File: config.mk
export PLATFORM = asap7
export DESIGN_NAME = mips_multicycle_control
export DESIGN_NICKNAME = d
export VERILOG_FILES = /design/src/rtl/mips_ctrl_pkg.sv /design/src/rtl/mips_alu_decoder.sv /design/src/rtl/mips_multicycle_control.sv
export SDC_FILE = /design/constraint.sdc
export NUM_CORES = 1
export LEC_CHECK = 0
export ABC_AREA = 1
export BUFFER_PORTS_ARGS = -buffer_cell BUFx2_ASAP7_75t_R
export CORE_MARGIN = 0.5
export CORE_UTILIZATION = 54
export CORNER = TC
export CTS_BUF_LIST = BUFx16f_ASAP7_75t_R
export DETAILED_ROUTE_END_ITERATION = 7
export GPL_ROUTABILITY_DRIVEN = 0
export PLACE_DENSITY_LB_ADDON = 0.05
export SYNTH_ARGS = -nofsm -noshare
export SYNTH_HDL_FRONTEND = slang
export SYNTH_SLANG_ARGS = --single-unit
File: constraint.sdc
# times in ps, capacitances in fF
create_clock -name clk -period 455 [get_ports clk]
set_input_delay 0 -clock clk [delete_from_list [all_inputs] [get_ports clk]]
set_output_delay 0 -clock clk [all_outputs]
set_load 2 [all_outputs]
File: src/rtl/mips_ctrl_pkg.sv
// mips_ctrl_pkg: encodings shared by the multicycle MIPS control unit
package mips_ctrl_pkg;
  localparam logic [5:0] OP_RTYPE = 6'b000000;
  localparam logic [5:0] OP_LW    = 6'b100011;
  localparam logic [5:0] OP_SW    = 6'b101011;
  localparam logic [5:0] OP_BEQ   = 6'b000100;
  localparam logic [5:0] OP_ADDI  = 6'b001000;
  localparam logic [5:0] OP_J     = 6'b000010;
  localparam logic [5:0] FN_ADD   = 6'b100000;
  localparam logic [5:0] FN_SUB   = 6'b100010;
  localparam logic [5:0] FN_AND   = 6'b100100;
  localparam logic [5:0] FN_OR    = 6'b100101;
  localparam logic [5:0] FN_SLT   = 6'b101010;
  localparam logic [2:0] ALU_ADD  = 3'b010;
  localparam logic [2:0] ALU_SUB  = 3'b110;
  localparam logic [2:0] ALU_AND  = 3'b000;
  localparam logic [2:0] ALU_OR   = 3'b001;
  localparam logic [2:0] ALU_SLT  = 3'b111;
  localparam logic [1:0] SRCB_REGB  = 2'b00;
  localparam logic [1:0] SRCB_FOUR  = 2'b01;
  localparam logic [1:0] SRCB_IMM   = 2'b10;
  localparam logic [1:0] SRCB_IMMSH = 2'b11;
  localparam logic [1:0] PC_ALU    = 2'b00;
  localparam logic [1:0] PC_ALUOUT = 2'b01;
  localparam logic [1:0] PC_JUMP   = 2'b10;
  typedef enum logic [3:0] {
    S_FETCH, S_DECODE, S_MEMADR, S_MEMRD, S_MEMWB, S_MEMWR,
    S_EXECUTE, S_ALUWB, S_BRANCH, S_ADDIEXEC, S_ADDIWB, S_JUMP
  } state_t;
endpackage

File: src/rtl/mips_alu_decoder.sv
// mips_alu_decoder: maps R-type funct to an ALU operation and a legality flag
module mips_alu_decoder
  import mips_ctrl_pkg::*;
(
  input  logic [5:0] funct,
  output logic [2:0] aluop,
  output logic       legal
);
  // unknown funct codes fall back to add and are flagged illegal
  always_comb begin
    aluop = ALU_ADD;
    legal = 1'b1;
    case (funct)
      FN_ADD:  aluop = ALU_ADD;
      FN_SUB:  aluop = ALU_SUB;
      FN_AND:  aluop = ALU_AND;
      FN_OR:   aluop = ALU_OR;
      FN_SLT:  aluop = ALU_SLT;
      default: legal = 1'b0;
    endcase
  end
endmodule

File: src/rtl/mips_multicycle_control.sv
// mips_multicycle_control: Moore sequencer for the multicycle MIPS datapath
module mips_multicycle_control
  import mips_ctrl_pkg::*;
(
  input  logic       clk,
  input  logic       reset,
  input  logic [5:0] opcode,
  input  logic [5:0] funct,
  input  logic       zero,
  output logic [2:0] aluop,
  output logic       alusrca,
  output logic [1:0] alusrcb,
  output logic [1:0] pcsrc,
  output logic       pcen,
  output logic       iord,
  output logic       memwrite,
  output logic       irwrite,
  output logic       regdst,
  output logic       memtoreg,
  output logic       regwrite,
  output logic       illegal
);
  state_t     state, nxt;
  logic [2:0] dec_aluop;
  logic       dec_legal, legal_op, pcwrite, branch;

  mips_alu_decoder u_dec (.funct(funct), .aluop(dec_aluop), .legal(dec_legal));

  assign legal_op = (opcode == OP_RTYPE) ? dec_legal :
                    (opcode == OP_LW) || (opcode == OP_SW) || (opcode == OP_BEQ) ||
                    (opcode == OP_ADDI) || (opcode == OP_J);
  assign pcen = pcwrite | (branch & zero);

  // state register; reset parks the machine in FETCH
  always_ff @(posedge clk) state <= reset ? S_FETCH : nxt;

  // next-state selection; illegal instructions return straight to FETCH
  always_comb begin
    nxt = S_FETCH;
    case (state)
      S_FETCH:    nxt = S_DECODE;
      S_DECODE:
        case (opcode)
          OP_LW, OP_SW: nxt = S_MEMADR;
          OP_RTYPE:     nxt = dec_legal ? S_EXECUTE : S_FETCH;
          OP_BEQ:       nxt = S_BRANCH;
          OP_ADDI:      nxt = S_ADDIEXEC;
          OP_J:         nxt = S_JUMP;
          default:      nxt = S_FETCH;
        endcase
      S_MEMADR:   nxt = (opcode == OP_LW) ? S_MEMRD : S_MEMWR;
      S_MEMRD:    nxt = S_MEMWB;
      S_EXECUTE:  nxt = S_ALUWB;
      S_ADDIEXEC: nxt = S_ADDIWB;
      default:    nxt = S_FETCH;
    endcase
  end

  // per-state output decode, forced idle while reset is high so writes drop immediately
  always_comb begin
    aluop    = ALU_ADD;
    alusrca  = 1'b0;
    alusrcb  = SRCB_REGB;
    pcsrc    = PC_ALU;
    pcwrite  = 1'b0;
    branch   = 1'b0;
    iord     = 1'b0;
    memwrite = 1'b0;
    irwrite  = 1'b0;
    regdst   = 1'b0;
    memtoreg = 1'b0;
    regwrite = 1'b0;
    illegal  = 1'b0;
    if (!reset)
      case (state)
        S_FETCH: begin
          alusrcb = SRCB_FOUR;
          irwrite = 1'b1;
          pcwrite = 1'b1;
        end
        S_DECODE: begin
          alusrcb = SRCB_IMMSH;
          illegal = !legal_op;
        end
        S_MEMADR: begin
          alusrca = 1'b1;
          alusrcb = SRCB_IMM;
        end
        S_MEMRD:  iord = 1'b1;
        S_MEMWB: begin
          memtoreg = 1'b1;
          regwrite = 1'b1;
        end
        S_MEMWR: begin
          iord     = 1'b1;
          memwrite = 1'b1;
        end
        S_EXECUTE: begin
          alusrca = 1'b1;
          aluop   = dec_aluop;
        end
        S_ALUWB: begin
          regdst   = 1'b1;
          regwrite = 1'b1;
        end
        S_BRANCH: begin
          alusrca = 1'b1;
          aluop   = ALU_SUB;
          pcsrc   = PC_ALUOUT;
          branch  = 1'b1;
        end
        S_ADDIEXEC: begin
          alusrca = 1'b1;
          alusrcb = SRCB_IMM;
        end
        S_ADDIWB: regwrite = 1'b1;
        S_JUMP: begin
          pcsrc   = PC_JUMP;
          pcwrite = 1'b1;
        end
        default: ;
      endcase
  end
endmodule
File: asap7_excerpts/config.mk
# From asap7/config.mk (excerpt)
# The design's config.mk overrides what is set with ?=.
export DONT_USE_CELLS          = *x1p*_ASAP7* *xp*_ASAP7*
export DONT_USE_CELLS          += SDF* ICG*
export IO_PLACER_H             ?= M4
export IO_PLACER_V             ?= M5
export PLACE_DENSITY ?= 0.60
export MIN_ROUTING_LAYER       ?= M2
export MIN_CLK_ROUTING_LAYER   ?= M4
export MAX_ROUTING_LAYER       ?= M7
File: asap7_excerpts/tech.lef
# From asap7/lef/asap7_tech_1x_201209.lef (excerpt)
LAYER M2
  TYPE ROUTING ;
  DIRECTION HORIZONTAL ;
  WIDTH 0.018 ;
  PITCH 0.045 0.036 ;
END M2
LAYER M3
  TYPE ROUTING ;
  DIRECTION VERTICAL ;
  PITCH 0.036 ;
  WIDTH 0.018 ;
END M3
LAYER M4
  TYPE ROUTING ;
  DIRECTION HORIZONTAL ;
  PITCH 0.048 ;
  WIDTH 0.024 ;
END M4
LAYER M5
  TYPE ROUTING ;
  DIRECTION VERTICAL ;
  PITCH 0.048 ;
  WIDTH 0.024 ;
END M5
LAYER M6
  TYPE ROUTING ;
  DIRECTION HORIZONTAL ;
  PITCH 0.064 ;
  WIDTH 0.032 ;
END M6
LAYER M7
  TYPE ROUTING ;
  DIRECTION VERTICAL ;
  PITCH 0.064 ;
  WIDTH 0.032 ;
  TYPE ROUTING ;
  DIRECTION VERTICAL ;
END M7
# From asap7/lef/asap7sc7p5t_28_R_1x_220121a.lef (excerpt)
SITE asap7sc7p5t
  CLASS CORE ;
  SIZE 0.054 BY 0.270 ;
END asap7sc7p5t
File: asap7_excerpts/setRC.tcl
# From asap7/setRC.tcl (excerpt)
# Resistance in kohm and capacitance in fF, per um of wire. Final timing uses extracted values instead.
set_layer_rc -layer M2 -resistance 4.62311E-02 -capacitance 1.84542E-01
set_layer_rc -layer M3 -resistance 3.63251E-02 -capacitance 1.53955E-01
set_layer_rc -layer M4 -resistance 2.03083E-02 -capacitance 1.89434E-01
set_layer_rc -layer M5 -resistance 1.93005E-02 -capacitance 1.71593E-01
set_layer_rc -layer M6 -resistance 1.18619E-02 -capacitance 1.76146E-01
set_layer_rc -layer M7 -resistance 1.25311E-02 -capacitance 1.47030E-01
set_wire_rc -signal -resistance 3.23151E-02 -capacitance 1.73323E-01
set_wire_rc -clock -resistance 5.13971E-02 -capacitance 1.44549E-01
File: asap7_excerpts/cells.lib
/* Excerpt of the cell library that the flow read, with its values unchanged. Cells: for some kinds
   of gate, the type with the most instances after synthesis of run 1. Some cells of the worst setup
   path after synthesis of run 1 are included. Some of that path's arcs have their delay table, with
   only the index points near the path's slews and loads. All files have the units and conditions of
   the first. Other cells, attributes and tables are omitted. */
/* asap7/lib/NLDM/asap7sc7p5t_AO_RVT_TT_nldm_211120.lib.gz */
library (asap7sc7p5t_AO_RVT_TT_nldm_211120) {
  delay_model : table_lookup;
  capacitive_load_unit (1,ff);
  leakage_power_unit : "1pW";
  time_unit : "1ps";
  voltage_unit : "1V";
  nom_temperature : 25;
  nom_voltage : 0.7;
  operating_conditions (PVT_0P7V_25C) {
    process : 1;
    temperature : 25;
    voltage : 0.7;
  }
  lu_table_template (delay_template_7x7_x1) {
    variable_1 : input_net_transition;
    variable_2 : total_output_net_capacitance;
  }
  cell (AO21x2_ASAP7_75t_R) {
    area : 0.10206;
    pin (Y) {
      direction : output;
      function : "(A1 * A2) + (B)";
      max_capacitance : 92.16;
      timing () {
        related_pin : "A1";
        timing_sense : positive_unate;
        timing_type : combinational;
        cell_fall (delay_template_7x7_x1) {
          index_1 ("5, 10, 20");
          index_2 ("2.88, 5.76, 11.52");
          values ( \
            "27.7812, 33.5188, 43.5906", \
            "29.1681, 34.9186, 45.0047", \
            "32.4551, 38.2093, 48.3022" \
          );
        }
      }
    }
    pin (A1) {
      direction : input;
      capacitance : 0.556339;
      rise_capacitance : 0.556339;
      fall_capacitance : 0.548766;
    }
    pin (A2) {
      direction : input;
      capacitance : 0.5718;
      rise_capacitance : 0.5718;
      fall_capacitance : 0.571398;
    }
    pin (B) {
      direction : input;
      capacitance : 0.572446;
      rise_capacitance : 0.565206;
      fall_capacitance : 0.572446;
    }
  }
}
/* asap7/lib/NLDM/asap7sc7p5t_INVBUF_RVT_TT_nldm_220122.lib.gz */
library (asap7sc7p5t_INVBUF_RVT_TT_nldm_211120) {
  lu_table_template (delay_template_7x7_x1) {
    variable_1 : input_net_transition;
    variable_2 : total_output_net_capacitance;
  }
  cell (INVx1_ASAP7_75t_R) {
    area : 0.04374;
    leakage_power () {
      value : 51.1588;
    }
    pin (Y) {
      direction : output;
      function : "!A";
      max_capacitance : 46.08;
    }
    pin (A) {
      direction : input;
      capacitance : 0.619928;
      rise_capacitance : 0.619928;
      fall_capacitance : 0.619647;
    }
  }
  cell (INVx4_ASAP7_75t_R) {
    area : 0.08748;
    pin (Y) {
      direction : output;
      function : "!A";
      max_capacitance : 184.32;
      timing () {
        related_pin : "A";
        timing_sense : negative_unate;
        timing_type : combinational;
        cell_rise (delay_template_7x7_x1) {
          index_1 ("20, 40, 80, 160");
          index_2 ("2.88, 5.76, 11.52");
          values ( \
            "11.1416, 14.9496, 20.9625", \
            "14.9641, 20.2065, 28.0286", \
            "20.1329, 27.3178, 38.2356", \
            "27.1464, 37.1948, 52.3909" \
          );
        }
      }
    }
    pin (A) {
      direction : input;
      capacitance : 2.33645;
      rise_capacitance : 2.3361;
      fall_capacitance : 2.33645;
    }
  }
}
/* asap7/lib/NLDM/asap7sc7p5t_SIMPLE_RVT_TT_nldm_211120.lib.gz */
library (asap7sc7p5t_SIMPLE_RVT_TT_nldm_211120) {
  lu_table_template (delay_template_7x7_x1) {
    variable_1 : input_net_transition;
    variable_2 : total_output_net_capacitance;
  }
  cell (NAND2x1_ASAP7_75t_R) {
    area : 0.08748;
    leakage_power () {
      value : 91.2355;
    }
    pin (Y) {
      direction : output;
      function : "(!A) + (!B)";
      max_capacitance : 46.08;
    }
    pin (A) {
      direction : input;
      capacitance : 0.990183;
      rise_capacitance : 0.990183;
      fall_capacitance : 0.953971;
    }
    pin (B) {
      direction : input;
      capacitance : 0.990331;
      rise_capacitance : 0.988843;
      fall_capacitance : 0.990331;
    }
  }
  cell (NAND2x2_ASAP7_75t_R) {
    area : 0.1458;
    pin (Y) {
      direction : output;
      function : "(!A) + (!B)";
      max_capacitance : 92.16;
      timing () {
        related_pin : "B";
        timing_sense : negative_unate;
        timing_type : combinational;
        cell_fall (delay_template_7x7_x1) {
          index_1 ("10, 20, 40, 80");
          index_2 ("2.88, 5.76");
          values ( \
            "10.4692, 14.6821", \
            "13.2746, 17.8812", \
            "17.0663, 23.338", \
            "21.5632, 30.1308" \
          );
        }
      }
    }
    pin (A) {
      direction : input;
      capacitance : 1.92205;
      rise_capacitance : 1.92205;
      fall_capacitance : 1.84754;
    }
    pin (B) {
      direction : input;
      capacitance : 2.03952;
      rise_capacitance : 2.03814;
      fall_capacitance : 2.03952;
    }
  }
  cell (NOR2x1_ASAP7_75t_R) {
    area : 0.08748;
    leakage_power () {
      value : 82.0628;
    }
    pin (Y) {
      direction : output;
      function : "(!A * !B)";
      max_capacitance : 46.08;
    }
    pin (A) {
      direction : input;
      capacitance : 1.00136;
      rise_capacitance : 0.963743;
      fall_capacitance : 1.00136;
    }
    pin (B) {
      direction : input;
      capacitance : 1.01718;
      rise_capacitance : 1.01718;
      fall_capacitance : 1.01471;
    }
  }
  cell (NOR2x2_ASAP7_75t_R) {
    area : 0.1458;
    pin (Y) {
      direction : output;
      function : "(!A * !B)";
      max_capacitance : 92.16;
      timing () {
        related_pin : "A";
        timing_sense : negative_unate;
        timing_type : combinational;
        cell_rise (delay_template_7x7_x1) {
          index_1 ("20, 40");
          index_2 ("1.44, 2.88, 5.76");
          values ( \
            "13.3093, 16.5588, 22.3175", \
            "16.4824, 20.3832, 27.1956" \
          );
        }
      }
    }
    pin (A) {
      direction : input;
      capacitance : 1.93079;
      rise_capacitance : 1.86264;
      fall_capacitance : 1.93079;
    }
    pin (B) {
      direction : input;
      capacitance : 2.05083;
      rise_capacitance : 2.05083;
      fall_capacitance : 2.04352;
    }
  }
}
### After elaboration in Yosys (flattened, before gate mapping)

Index checks and enable logic that the tools add are counted.

| word-level totals | value |
|---|---|
| bits in registers | 4 |
| input bits | 15 |
| word-level logic and storage cells | 71 |
| output and inout port bits | 16 |

| cells by class | value |
|---|---|
| bitwise gates (word level) | 2 |
| equal/unequal tests | 21 |
| reductions and logical operators | 14 |
| muxes and demuxes | 33 |

Operator list:

| cell | number |
|---|---|
| equality test 6 bit (second input constant) | 7 |
| one-hot mux 4 bit (6 select lines) | 1 |
| two-way mux 1 bit | 22 |
| one-hot mux 4 bit (5 select lines) | 1 |
| equality test 4 x 3 -> 1 bit (second input constant) | 4 |
| equality test 4 bit (second input constant) | 4 |
| one-hot mux 3 bit (4 select lines) | 1 |
| two-way mux 3 bit | 3 |
| equality test 4 x 2 -> 1 bit (second input constant) | 2 |
| OR reduction 2 bit | 4 |
| equality test 6 x 2 -> 1 bit (second input constant) | 1 |
| equality test 6 x 3 -> 1 bit (second input constant) | 1 |
| equality test 6 x 4 -> 1 bit (second input constant) | 1 |
| logical NOT 6 bit | 1 |
| one-hot mux 2 bit (3 select lines) | 1 |
| one-hot mux 3 bit (2 select lines) | 1 |
| OR reduction 5 bit | 1 |
| equality test 4 x 1 -> 1 bit (second input constant) | 1 |
| logical NOT 4 bit | 1 |
| logical OR 1 bit | 4 |
| two-way mux 2 bit | 2 |
| one-hot mux 2 bit (2 select lines) | 1 |
| OR reduction 4 bit | 1 |
| OR reduction 3 bit | 1 |
| 3 further kinds | 3 |

### Longest topological paths before layout

Gate-level depths: netlist of run 1.

| logic depth | value |
|---|---|
| depth in word-level cells | 9 |
| mapped depth | 7 |
| mapped depth without buffers | 7 |

### Cells and area by module

Synthesis of run 1 repeated with hierarchy kept, for this count alone.

| second synthesis, totals | value |
|---|---|
| cell total of the unflattened synthesis | 107 |
| area total of the unflattened synthesis | 11.956 um^2 |

By module, submodules not included:

| module | instances | area each (um^2) | cells an instance |
|---|---|---|---|
| mips_multicycle_control | 1 | 9.667 | 87 |
| mips_alu_decoder | 1 | 2.289 | 20 |

### Worst setup path after synthesis of run 1

OpenSTA, ideal clock, no wires.

| timing path | value |
|---|---|
| path kind | register -> register |
| start point | reg state[1] |
| end point | reg state[0] |
| stages on the path, launching flop included | 7 |
| setup time | 20.9 ps |
| slack | 244.3 ps |
| buffers on the path | 0 |
| arrival time | 189.8 ps |
| path through | DFFHQNx1 > INVx4 > NAND2x2 > NOR2x2 > NOR2x2 > AO21x2 > AOI21x1 |

| between the ends | value |
|---|---|
| longest elaborated chain between the ends | 2 |

RTL lines:

| item | line | text |
|---|---|---|
| start: declaration | mips_multicycle_control.sv:23 | `state_t state, nxt;` |
| start signal: assignment | mips_multicycle_control.sv:35 | `always_ff @(posedge clk) state <= reset ? S_FETCH : nxt;` |
| equality test 4 bit, or another cell as far along | mips_multicycle_control.sv:40 | `case (state)` |
| one-hot mux 4 bit (6 select lines) (*) | mips_multicycle_control.sv:40 |  |

Mark *: on every way between the ends. The rest lies on a longest branch, timed or not.
A chain may end at the register's enable or synchronous reset.

### Worst setup path in the final report of run 1

| timing path | value |
|---|---|
| start point | reg state[1] |
| end point | out aluop[1] |

| between the ends | value |
|---|---|
| longest elaborated chain between the ends | 3 |

RTL lines:

| item | line | text |
|---|---|---|
| equality test 4 bit / equality test 4 x 3 -> 1 bit (equally long branches) | mips_multicycle_control.sv:75 | `case (state)` |
| one-hot mux 3 bit (2 select lines) (*) | mips_multicycle_control.sv:75 |  |
| two-way mux 3 bit (*) | mips_multicycle_control.sv:74 | `if (!reset)` |
| end: declaration | mips_multicycle_control.sv:10 | `output logic [2:0] aluop,` |

Marked as above.

### Use of the excerpt's cells after synthesis of run 1

Instances and area:

| cell | number | total area (um^2) |
|---|---|---|
| INVx1 | 18 | 0.787 |
| NOR2x1 | 17 | 1.487 |
| NAND2x1 | 15 | 1.312 |
| NOR2x2 | 4 | 0.583 |
| NAND2x2 | 2 | 0.292 |
| AO21x2 | 1 | 0.102 |
| INVx4 | 1 | 0.087 |
| other types (19) | 50 | 5.949 |
| total | 108 | 10.600 |

### Worst setup path after synthesis of run 1, arc by arc

OpenSTA, ideal clock, no wires.

| launch | value |
|---|---|
| path kind | register -> register |
| launch clock arrival | 0.0 ps |

Arcs:

| cell | pins | edges | slew at the input (ps) | output load (fF) | cell delay (ps) |
|---|---|---|---|---|---|
| DFFHQNx1 | CLK->QN | rise->fall | 0.0 | 5.70 | 69.4 |
| INVx4 | A->Y | fall->rise | 52.8 | 4.55 | 20.0 |
| NAND2x2 | B->Y | rise->fall | 23.0 | 4.95 | 17.3 |
| NOR2x2 | A->Y | fall->rise | 25.1 | 3.72 | 19.3 |
| NOR2x2 | A->Y | rise->fall | 24.3 | 1.80 | 15.3 |
| AO21x2 | A1->Y | fall->fall | 15.1 | 4.53 | 34.1 |
| AOI21x1 | B->Y | fall->rise | 21.5 | 0.56 | 14.4 |

| at the end point | value |
|---|---|
| arrival time | 189.8 ps |
| required time | 434.1 ps |
| slack | 244.3 ps |

==> results.py, run 1 <==
metrics = {
    "detailed_routing": {
        "drtIter0Drc": 3,
        "ant_nets": 0,
        "vias": 956,
        "avgRoutedWirePerCell_um": 1.15,
        "drc": 0,
        "via_per_inst": 5.53,
        "drtPass1Iterations": 2,
        "drt-total-wl_um": 199,
    },
    "global_routing": {
        "track_usage_pct": 8.86,
        "grt_pass1_wl_um": 322,
        "grt_pass1_vias": 887,
        "grt_max_degree": 8,
        "grt-ovfl-total": 0,
    },
    "layout": {
        "final_area_um2": 14.7,
        "syn_to_final_growth_pct": 38.5,
        "nNetsFinal": 158,
        "largest_reg_flops": 4,
        "biggestRegsByFlops": "state x4",
        "diodes": 0,
        "regMostFlops": "state",
        "layout-drive-gt1-share_pct": 39.0,
        "fillers": 124,
    },
    "power": {
        "p_sw_share_pct": 22.0,
        "power.net_switching_w": 0.0000176,
        "power_leakage_nw": 13.8,
        "cell_internal_pwr_w": 0.0000625,
        "power_w": 0.0000802,
        "vdd_ir_drop_max_mv": 2.68,
        "p_seq_share_pct": 14.6,
        "p_comb_share_pct": 18.9,
        "p_clk_share_pct": 66.5,
        "power_density_nw_per_um2": 5460,
    },
    "setup_path": {
        "cp-start-kind": "register",
        "critPathMaxFanout": 5,
        "worstSetupPathType": "reg -> out",
        "path_cells": "INVx4 > NAND2x2 > NOR2x2 > NAND2x1 > OR4x1 > BUFx2",
        "cp-end-kind": "output port",
        "cp_data_required_time_ps": 455,
        "rr_worst_depth": 6,
        "cp.arrival_ps": 252,
        "worst_path_max_delay_cell": "DFFHQNx1",
        "cpPeakStageDelay_ps": 73,
        "critPathTopFamily": "simple AND/OR/NAND/NOR gates",
        "crit_buf_inv": 2,
        "crit_cells": 6,
    },
    "outcome": {
        "run_status": "finished, final reports clean",
    },
    "min_path": {
        "hold_depth": 3,
        "hold_class": "in -> reg",
    },
    "yosys": {
        "ys_seq_elements": 4,
        "synth_area_leaders": "NOR2x1 14%, NAND2x1 12%, DFFHQNx1 11%",
        "synth.net_count": 123,
        "synthDistinctLibCells": 26,
        "ys.flop_type": "DFFHQNx1",
        "synthArstFlopShare_pct": 0,
        "synth_area_um2": 10.6,
        "syn_avg_cell_area_um2": 0.0981,
        "syn_inst": 108,
        "yosysSeqAreaShare_pct": 11.0,
        "yosys_warnings": 1,
        "synth.most_common_cell": "INVx1",
        "yosysTopAreaCellShare_pct": 14.0,
        "synth_area_leader_cell": "NOR2x1",
        "synth.cells.most_frequent": "18 x INVx1, 17 x NOR2x1, 15 x NAND2x1",
    },
    "timing": {
        "setup_violations": 0,
        "rsz0062_at_grt": "false",
        "finalWorstSetupSlack_ps": 203,
        "period_needed_ps": 252,
        "finalHoldViolations": 0,
        "maxSlewViolCount": 0,
        "holdWs_ps": 7.88,
        "fmax_mhz": 3970,
        "skew_ps": 0.712,
        "tightest_slew_ps": 67.6,
        "slew_headroom_pct": 78.9,
        "finalSetupTns_ps": 0,
        "period_share_pct": 55.3,
    },
    "job": {
        "drv_cap": 0,
    },
    "floorplan": {
        "die_area_um2": 29.5,
        "num_rows": 16,
        "dieHeight_um": 5.43,
        "die_w_um": 5.43,
        "start_util_pct": 56.1,
        "core_um2": 18.9,
        "io_pins": 31,
    },
    "clock_network": {
        "ctsHoldBuffers": 0,
        "insertion_delay_ps": 33,
        "clk_pin_slew_ps": 7,
        "postCtsSetupBuffers": 0,
        "cts_resized": 0,
        "clock-sinks": 4,
        "cts_tree": "built",
        "clockBufferDepth": 2,
        "numCtsBuffers": 3,
        "cts_root_buf": "BUFx16f",
        "cts-htree-levels": 1,
    },
    "placement": {
        "dpl_cell_area_um2": 13.7,
        "portBuffers": 30,
        "dp_hpwl_um": 173,
        "place_ws_ps": 233,
    },
}
==> final timing paths <==
path                             from                   to  slack (ps)
hold / removal                  reset  state[2]$_SDFF_PP0_           8
setup reg to reg  state[1]$_SDFF_PP0_  state[3]$_SDFF_PP0_         234
hold reg to reg   state[3]$_SDFF_PP0_  state[2]$_SDFF_PP0_         108
setup / recovery  state[1]$_SDFF_PP0_             aluop[1]         203
==> layout make-up <==
| type | instances | area [µm²] | area share, % |
|---|---|---|---|
| Multi-Input combinational cell | 80 | 8.25 | 56.2 |
| Timing Repair Buffer | 30 | 2.19 | 14.9 |
| Inverter | 24 | 1.18 | 8.04 |
| Sequential cell | 4 | 1.17 | 7.94 |
| Clock buffer | 3 | 0.962 | 6.55 |
| Tap cell | 32 | 0.933 | 6.36 |
==> layer usage <==
layer | track usage, % | part of all wire (%) | routed length [µm]
M7 | 0 | 0 | 0
M4 | 1.36 | 9.5 | 19
M5 | 4.21 | 4.5 | 9
M6 | 0 | 0 | 0
M2 | 17.8 | 34 | 68
M3 | 19.4 | 51 | 101
==> cell usage in the layout, fill, tap and decap left out <==
master,count
BUFx16f,3
NOR3x1,1
NOR2x2,4
AND3x1,5
NAND3x1,3
OAI22x1,1
AND3x4,1
AND4x1,1
INVx1,18
OR4x1,1
OR3x2,1
AOI21x1,6
OA21x2,2
NAND2x1,15
NOR2x1,17
AND2x2,4
OAI21x1,2
AOI211x1,1
AO21x2,1
INVx3,1
INVx4,1
INVx2,4
OR3x1,9
BUFx2,30
NAND2x2,2
AO21x1,2
DFFHQNx1,4
OA211x2,1
==> power by group through the flow <==
stage                     sequential [W]  clock (W)  combinational (W)
final                          0.0000117  0.0000533          0.0000152
after detailed placement       0.0000118          0          0.0000152
after global routing           0.0000117  0.0000539          0.0000159
after global placement         0.0000118          0          0.0000150
after floorplan                0.0000118          0          0.0000100
after CTS                      0.0000117  0.0000537          0.0000152
==> worst min-delay path, cell delays in order <==
cell,delay (ps)
BUFx2,19
AO21x2,23
AOI21x1,9
==> kinds of logic (layout without fill, tap and decap cells) <==
group                  Yosys count  after routing  share of synthesized area [%]
and+or+nand+nor                 64             64                           60.4
DFF                              4              4                           11.0
AOI/OAI and AO/OA               16             16                           17.5
buffers and inverters           24             57                           11.1
==> metrics by stage <==
stage	utilization, %	std cells
finish	77.7	173
global route	77.7	173
CTS	77.7	173
detailed placement	72.6	170
global placement	72.6	170
floorplan	-	108
Note: power is estimated with default switching activity, not from simulation.
==> inputs of run 2 (changes only) <==
- CORE_UTILIZATION: 54 -> 45
- clock period: 455 -> 230 ps (I/O delays scaled with it)
==> run 2 against run 1 <==
Critical path depth unchanged. Register-to-register slack got worse by 230 ps. Die area increased by 16%. Final cell count increased by 5.8%. Sequential share of layout area decreased by 0.39 points. First-iteration DRC count increased to 3.3 times the previous value. Global-route usage decreased by 1.0 points. Routed wire length increased by 6.0%. Clock-buffer cell count unchanged. Via count increased by 3.2%. Largest cell class unchanged.
==> results.py, run 2 (synthesized netlist as in run 1, its figures left out) <==
metrics = {
    "outcome": {
        "run_status": "finished, final reports clean",
    },
    "detailed_routing": {
        "drtPass1Iterations": 2,
        "avgRoutedWirePerCell_um": 1.15,
        "wl_m4_um": 17,
        "vias": 987,
        "ant_nets": 0,
        "m2_length_um": 74,
        "drt-total-wl_um": 211,
        "drc": 0,
        "drtIter0Drc": 10,
        "via_per_inst": 5.39,
        "wl_m3_um": 110,
    },
    "floorplan": {
        "die_w_um": 5.85,
        "io_pins": 31,
        "num_rows": 17,
        "start_util_pct": 48.1,
        "dieHeight_um": 5.85,
        "die_area_um2": 34.3,
        "core_um2": 22.1,
    },
    "global_routing": {
        "track_usage_pct": 7.86,
        "grt_util_m2_pct": 14.8,
        "grt_max_degree": 8,
        "grt_pass1_vias": 945,
        "grt-ovfl-total": 0,
        "top_usage_layer": "M3",
        "grt_util_m4_pct": 2.35,
        "grt_use_m3_pct": 17.8,
        "grt_pass1_wl_um": 349,
    },
    "clock_network": {
        "insertion_delay_ps": 33,
        "cts-htree-levels": 1,
        "numCtsBuffers": 3,
        "cts_tree": "built",
        "clockBufferDepth": 2,
        "ctsHoldBuffers": 0,
        "clock-sinks": 4,
        "clk_pin_slew_ps": 7,
        "cts_root_buf": "BUFx16f",
    },
    "layout": {
        "diodes": 0,
        "layout-drive-gt1-share_pct": 47.7,
        "syn_to_final_growth_pct": 49.2,
        "stdcell_count": 183,
        "regMostFlops": "state",
        "biggestRegsByFlops": "state x4",
        "final_common_cell": "BUFx2",
        "nNetsFinal": 166,
        "mostFrequentLayoutCells": "27 x BUFx2, 17 x INVx1, 17 x NOR2x1, 11 x BUFx3, 10 x NAND2x1",
        "largest_reg_flops": 4,
    },
    "setup_path": {
        "rr_startpoint": "state[1]$_SDFF_PP0_",
        "crit_buf_inv": 2,
        "crit_cells": 6,
        "critPathTopFamily": "simple AND/OR/NAND/NOR gates",
        "cp-start-kind": "register",
        "r2r-end": "state[2]$_SDFF_PP0_",
        "worstSetupPathType": "reg -> out",
        "cp_common_cell": "NAND2x2",
        "cp-end-kind": "output port",
        "cpPeakStageDelay_ps": 76,
        "worst_path_max_delay_cell": "DFFHQNx2",
        "critPathMaxFanout": 4,
        "cp_data_required_time_ps": 230,
        "path_cells": "INVx4 > NAND2x2 > NOR2x2 > NAND2x2 > OR4x1 > BUFx3",
        "rr_worst_depth": 7,
        "rrSetupSlack_ps": 4,
        "cp.arrival_ps": 229,
    },
    "timing": {
        "period_needed_ps": 229,
        "period_share_pct": 99.5,
        "finalSetupTns_ps": 0,
        "rsz0062_at_grt": "true",
        "tightest_slew_ps": 59.8,
        "skew_ps": 0.639,
        "slew_headroom_pct": 81.3,
        "maxSlewViolCount": 0,
        "setup_violations": 0,
        "finalHoldViolations": 0,
        "fmax_mhz": 4370,
    },
    "power": {
        "p_clk_share_pct": 65.5,
        "p_comb_share_pct": 19.9,
        "p_sw_share_pct": 22.5,
        "cell_internal_pwr_w": 0.000125,
        "vdd_ir_drop_max_mv": 4.54,
        "power_leakage_nw": 16.0,
        "p_seq_share_pct": 14.6,
        "power_density_nw_per_um2": 10200,
        "power.net_switching_w": 0.0000364,
    },
    "placement": {
        "dp_hpwl_um": 182,
        "dp.cells": 173,
        "portBuffers": 30,
    },
    "min_path": {
        "hold_class": "in -> reg",
        "hp-start": "reset",
        "hold_depth": 3,
        "whs_endpoint": "state[0]$_SDFF_PP0_",
    },
    "job": {
        "drv_cap": 0,
    },
}
## run 2: cell count changes in the layout (fill, tap and decap cells not counted)
cell	before	now
BUFx2	30	27
NAND2x2	2	7
NAND2x1	15	10
DFFHQNx2	0	2
DFFHQNx1	4	2
INVx2	4	5
INVx1	18	17
BUFx3	0	11
## run 2: cell type report
cell class | instances | area (µm²)
tap | 34 | 0.991
fill | 145 | 6.24
clock buffer | 3 | 0.962
multi-input combinational | 80 | 8.54
sequential | 4 | 1.20
timing repair buffer | 38 | 2.93
inverter | 24 | 1.20
## run 2: metal layers
| metal | part of all wire (%) | vias up |
|---|---|---|
| M3 | 52 | 56 |
| M4 | 8.1 | 18 |
| M1 | - | 425 |
| M6 | 0 | 0 |
| M5 | 3.8 | 0 |
| M7 | 0 | - |
| M2 | 35 | 488 |
## run 2: what timing repair did
action	4_1_cts	5_1_grt
resized for setup	5	6
pin swaps	2	2
endpoints found under the setup margin	6	7
setup buffers	4	3
## run 2: power by group through the flow
stage	clock, W	combinational, W	sequential (W)
6_report	0.000106	0.0000321	0.0000236
5_1_grt	0.000108	0.0000336	0.0000236
4_1_cts	0.000106	0.0000312	0.0000233
3_5_place_dp	0	0.0000308	0.0000235
3_3_place_gp	0	0.0000307	0.0000235
2_1_floorplan	0	0.0000198	0.0000233
## run 2: how the worst max path moves through the flow
stage	start	endpoint
floorplan	state[1]$_SDFF_PP0_	state[0]$_SDFF_PP0_
global placement	state[1]$_SDFF_PP0_	state[1]$_SDFF_PP0_
detailed placement	state[1]$_SDFF_PP0_	state[2]$_SDFF_PP0_
CTS	state[1]$_SDFF_PP0_	pcen
global route	state[3]$_SDFF_PP0_	pcen
finish	state[1]$_SDFF_PP0_	aluop[1]
## run 2: tightest hold or removal path, cell delays in order
cell and delay [ps]:
BUFx2 19, AO21x2 23, AOI21x1 9
## run 2: metrics by stage
step	setup slack [ps]	total power, W	cell area [µm²]	hold WS, ps	utilization, %
floorplan	19.3	0.0000431	10.6	15.8	-
global placement	13.7	0.0000542	13.9	43.6	62.9
detailed placement	9.69	0.0000543	13.9	44.0	62.9
CTS	-0.918	0.000161	15.3	7.39	69.5
global route	-4.19	0.000165	15.8	8.67	71.7
finish	1.04	0.000161	15.8	6.46	71.7
==> inputs of run 3 (changes only) <==
- CORE_UTILIZATION: 45 -> 40
==> run 3 against run 2 <==
The run now ends with setup timing unresolved. Critical path depth is 1 lower. Global-route usage is 0.066 points higher. Final area is 1.8% lower. Die area is 10% higher. Clock skew is 0.21 ps higher. Register-to-register slack better by 2 ps.
==> results.py, run 3 (synthesized netlist as in run 1, its figures left out) <==
metrics = {
    "layout": {
        "nNetsFinal": 164,
        "largest_reg_flops": 4,
        "fillers": 142,
        "fin_util_pct": 63.0,
        "diodes": 0,
        "layout-drive-gt1-share_pct": 44.2,
        "final_common_cell": "BUFx2",
        "regMostFlops": "state",
        "stdcell_count": 183,
        "syn_to_final_growth_pct": 46.6,
        "mostFrequentLayoutCells": "29 x BUFx2, 18 x INVx1, 17 x NOR2x1, 13 x NAND2x1, 9 x OR3x1",
        "biggestRegsByFlops": "state x4",
    },
    "detailed_routing": {
        "drtIter0Drc": 11,
        "via_per_inst": 5.23,
        "drc": 0,
        "drt-total-wl_um": 207,
        "ant_nets": 0,
        "vias": 957,
        "drtPass1Iterations": 2,
        "avgRoutedWirePerCell_um": 1.13,
    },
    "timing": {
        "period_share_pct": 102,
        "fmax_mhz": 4280,
        "slew_headroom_pct": 81.0,
        "holdWs_ps": 7.25,
        "finalHoldViolations": 0,
        "rsz0062_at_grt": "true",
        "skew_ps": 0.848,
        "setup_violations": 2,
        "tightest_slew_ps": 60.8,
        "finalSetupTns_ps": -4.24,
        "finalWorstSetupSlack_ps": -3.89,
        "maxSlewViolCount": 0,
        "period_needed_ps": 234,
    },
    "floorplan": {
        "io_pins": 31,
        "core_um2": 24.7,
        "num_rows": 18,
        "die_area_um2": 37.8,
        "dieHeight_um": 6.15,
        "die_w_um": 6.15,
        "start_util_pct": 43.0,
    },
    "power": {
        "vdd_ir_drop_max_mv": 4.88,
        "power.net_switching_w": 0.0000359,
        "cell_internal_pwr_w": 0.000125,
        "p_sw_share_pct": 22.4,
        "power_leakage_nw": 15.5,
        "p_comb_share_pct": 19.4,
        "p_seq_share_pct": 14.5,
        "power_density_nw_per_um2": 10300,
        "p_clk_share_pct": 66.1,
    },
    "clock_network": {
        "cts_tree": "built",
        "insertion_delay_ps": 34,
        "numCtsBuffers": 3,
        "cts-htree-levels": 1,
        "cts_root_buf": "BUFx16f",
        "clock-sinks": 4,
        "clk_pin_slew_ps": 7,
        "clockBufferDepth": 2,
    },
    "global_routing": {
        "grt_pass1_wl_um": 363,
        "grt-ovfl-total": 0,
        "grt_pass1_vias": 966,
        "track_usage_pct": 7.93,
        "grt_max_degree": 8,
    },
    "outcome": {
        "violations": "setup timing",
        "run_status": "complete, but fails checks",
    },
    "placement": {
        "place_ws_ps": 10.7,
        "dp_hpwl_um": 184,
        "dp.cells": 175,
        "portBuffers": 30,
    },
    "setup_path": {
        "worstSetupPathType": "reg -> out",
        "cp-start-kind": "register",
        "cp-end-kind": "output port",
        "cp.arrival_ps": 234,
        "cp_data_required_time_ps": 230,
        "critPathMaxFanout": 4,
    },
    "job": {
        "drv_cap": 0,
    },
    "min_path": {
        "hold_class": "in -> reg",
    },
}
==> run 3: path summary, 6_finish.rpt <==
path	slack [ps]	startpoint	end	cells past startpoint
max	-4	state[0]$_SDFF_PP0_	pcen	5
min	7	reset	state[0]$_SDFF_PP0_	3
max reg2reg	7	state[1]$_SDFF_PP0_	state[2]$_SDFF_PP0_	7
min reg2reg	115	state[2]$_SDFF_PP0_	state[0]$_SDFF_PP0_	4
==> run 3: final cells by class <==
cell class / count / area (µm²) / share of cell area (%)
Tap cell: 36 / 1.05 / 6.75
Clock buffer: 3 / 0.962 / 6.19
Multi-Input combinational cell: 80 / 8.37 / 53.8
Timing Repair Buffer: 36 / 2.78 / 17.9
Sequential cell: 4 / 1.20 / 7.69
Inverter: 24 / 1.18 / 7.60
==> run 3: critical path, cell delays in order (launching register included) <==
cell	delay [ps]
DFFHQNx2	73
NAND2x1	33
NOR2x1	24
AND3x1	20
OR3x1	27
BUFx2	22
==> run 3: per-stage QoR <==
step	cell area [µm²]	power, W
floorplan	10.6	0.0000431
global placement	13.9	0.0000543
detailed placement	13.9	0.0000544
CTS	15.3	0.000162
global route	15.5	0.000165
finish	15.5	0.000161
==> run 3: power by group through the flow <==
stage	Clock [W]	Combinational (W)	Sequential [W]
2_1_floorplan	0	0.0000198	0.0000233
3_3_place_gp	0	0.0000308	0.0000235
3_5_place_dp	0	0.0000310	0.0000235
4_1_cts	0.000107	0.0000313	0.0000233
5_1_grt	0.000109	0.0000329	0.0000234
6_report	0.000106	0.0000312	0.0000233
==> run 3: timing repair <==
| item | in CTS | in global routing |
|---|---|---|
| setup buffers | 3 | 2 |
| endpoints found under the setup margin | 5 | 8 |
| hold buffers | 0 | 0 |
| gates resized for setup | 4 | 2 |
| pin swaps | 2 | 2 |
==> run 3: routing by layer <==
layer | share of wire, % | GRT usage (%) | wire length [µm] | vias up
M7 | 0 | 0 | 0 | -
M2 | 37 | 16.1 | 76 | 468
M6 | 0 | 0 | 0 | 0
M1 | - | - | - | 421
M4 | 7.7 | 1.54 | 16 | 20
M3 | 50 | 16.7 | 103 | 48
M5 | 4.8 | 4.27 | 10 | 0
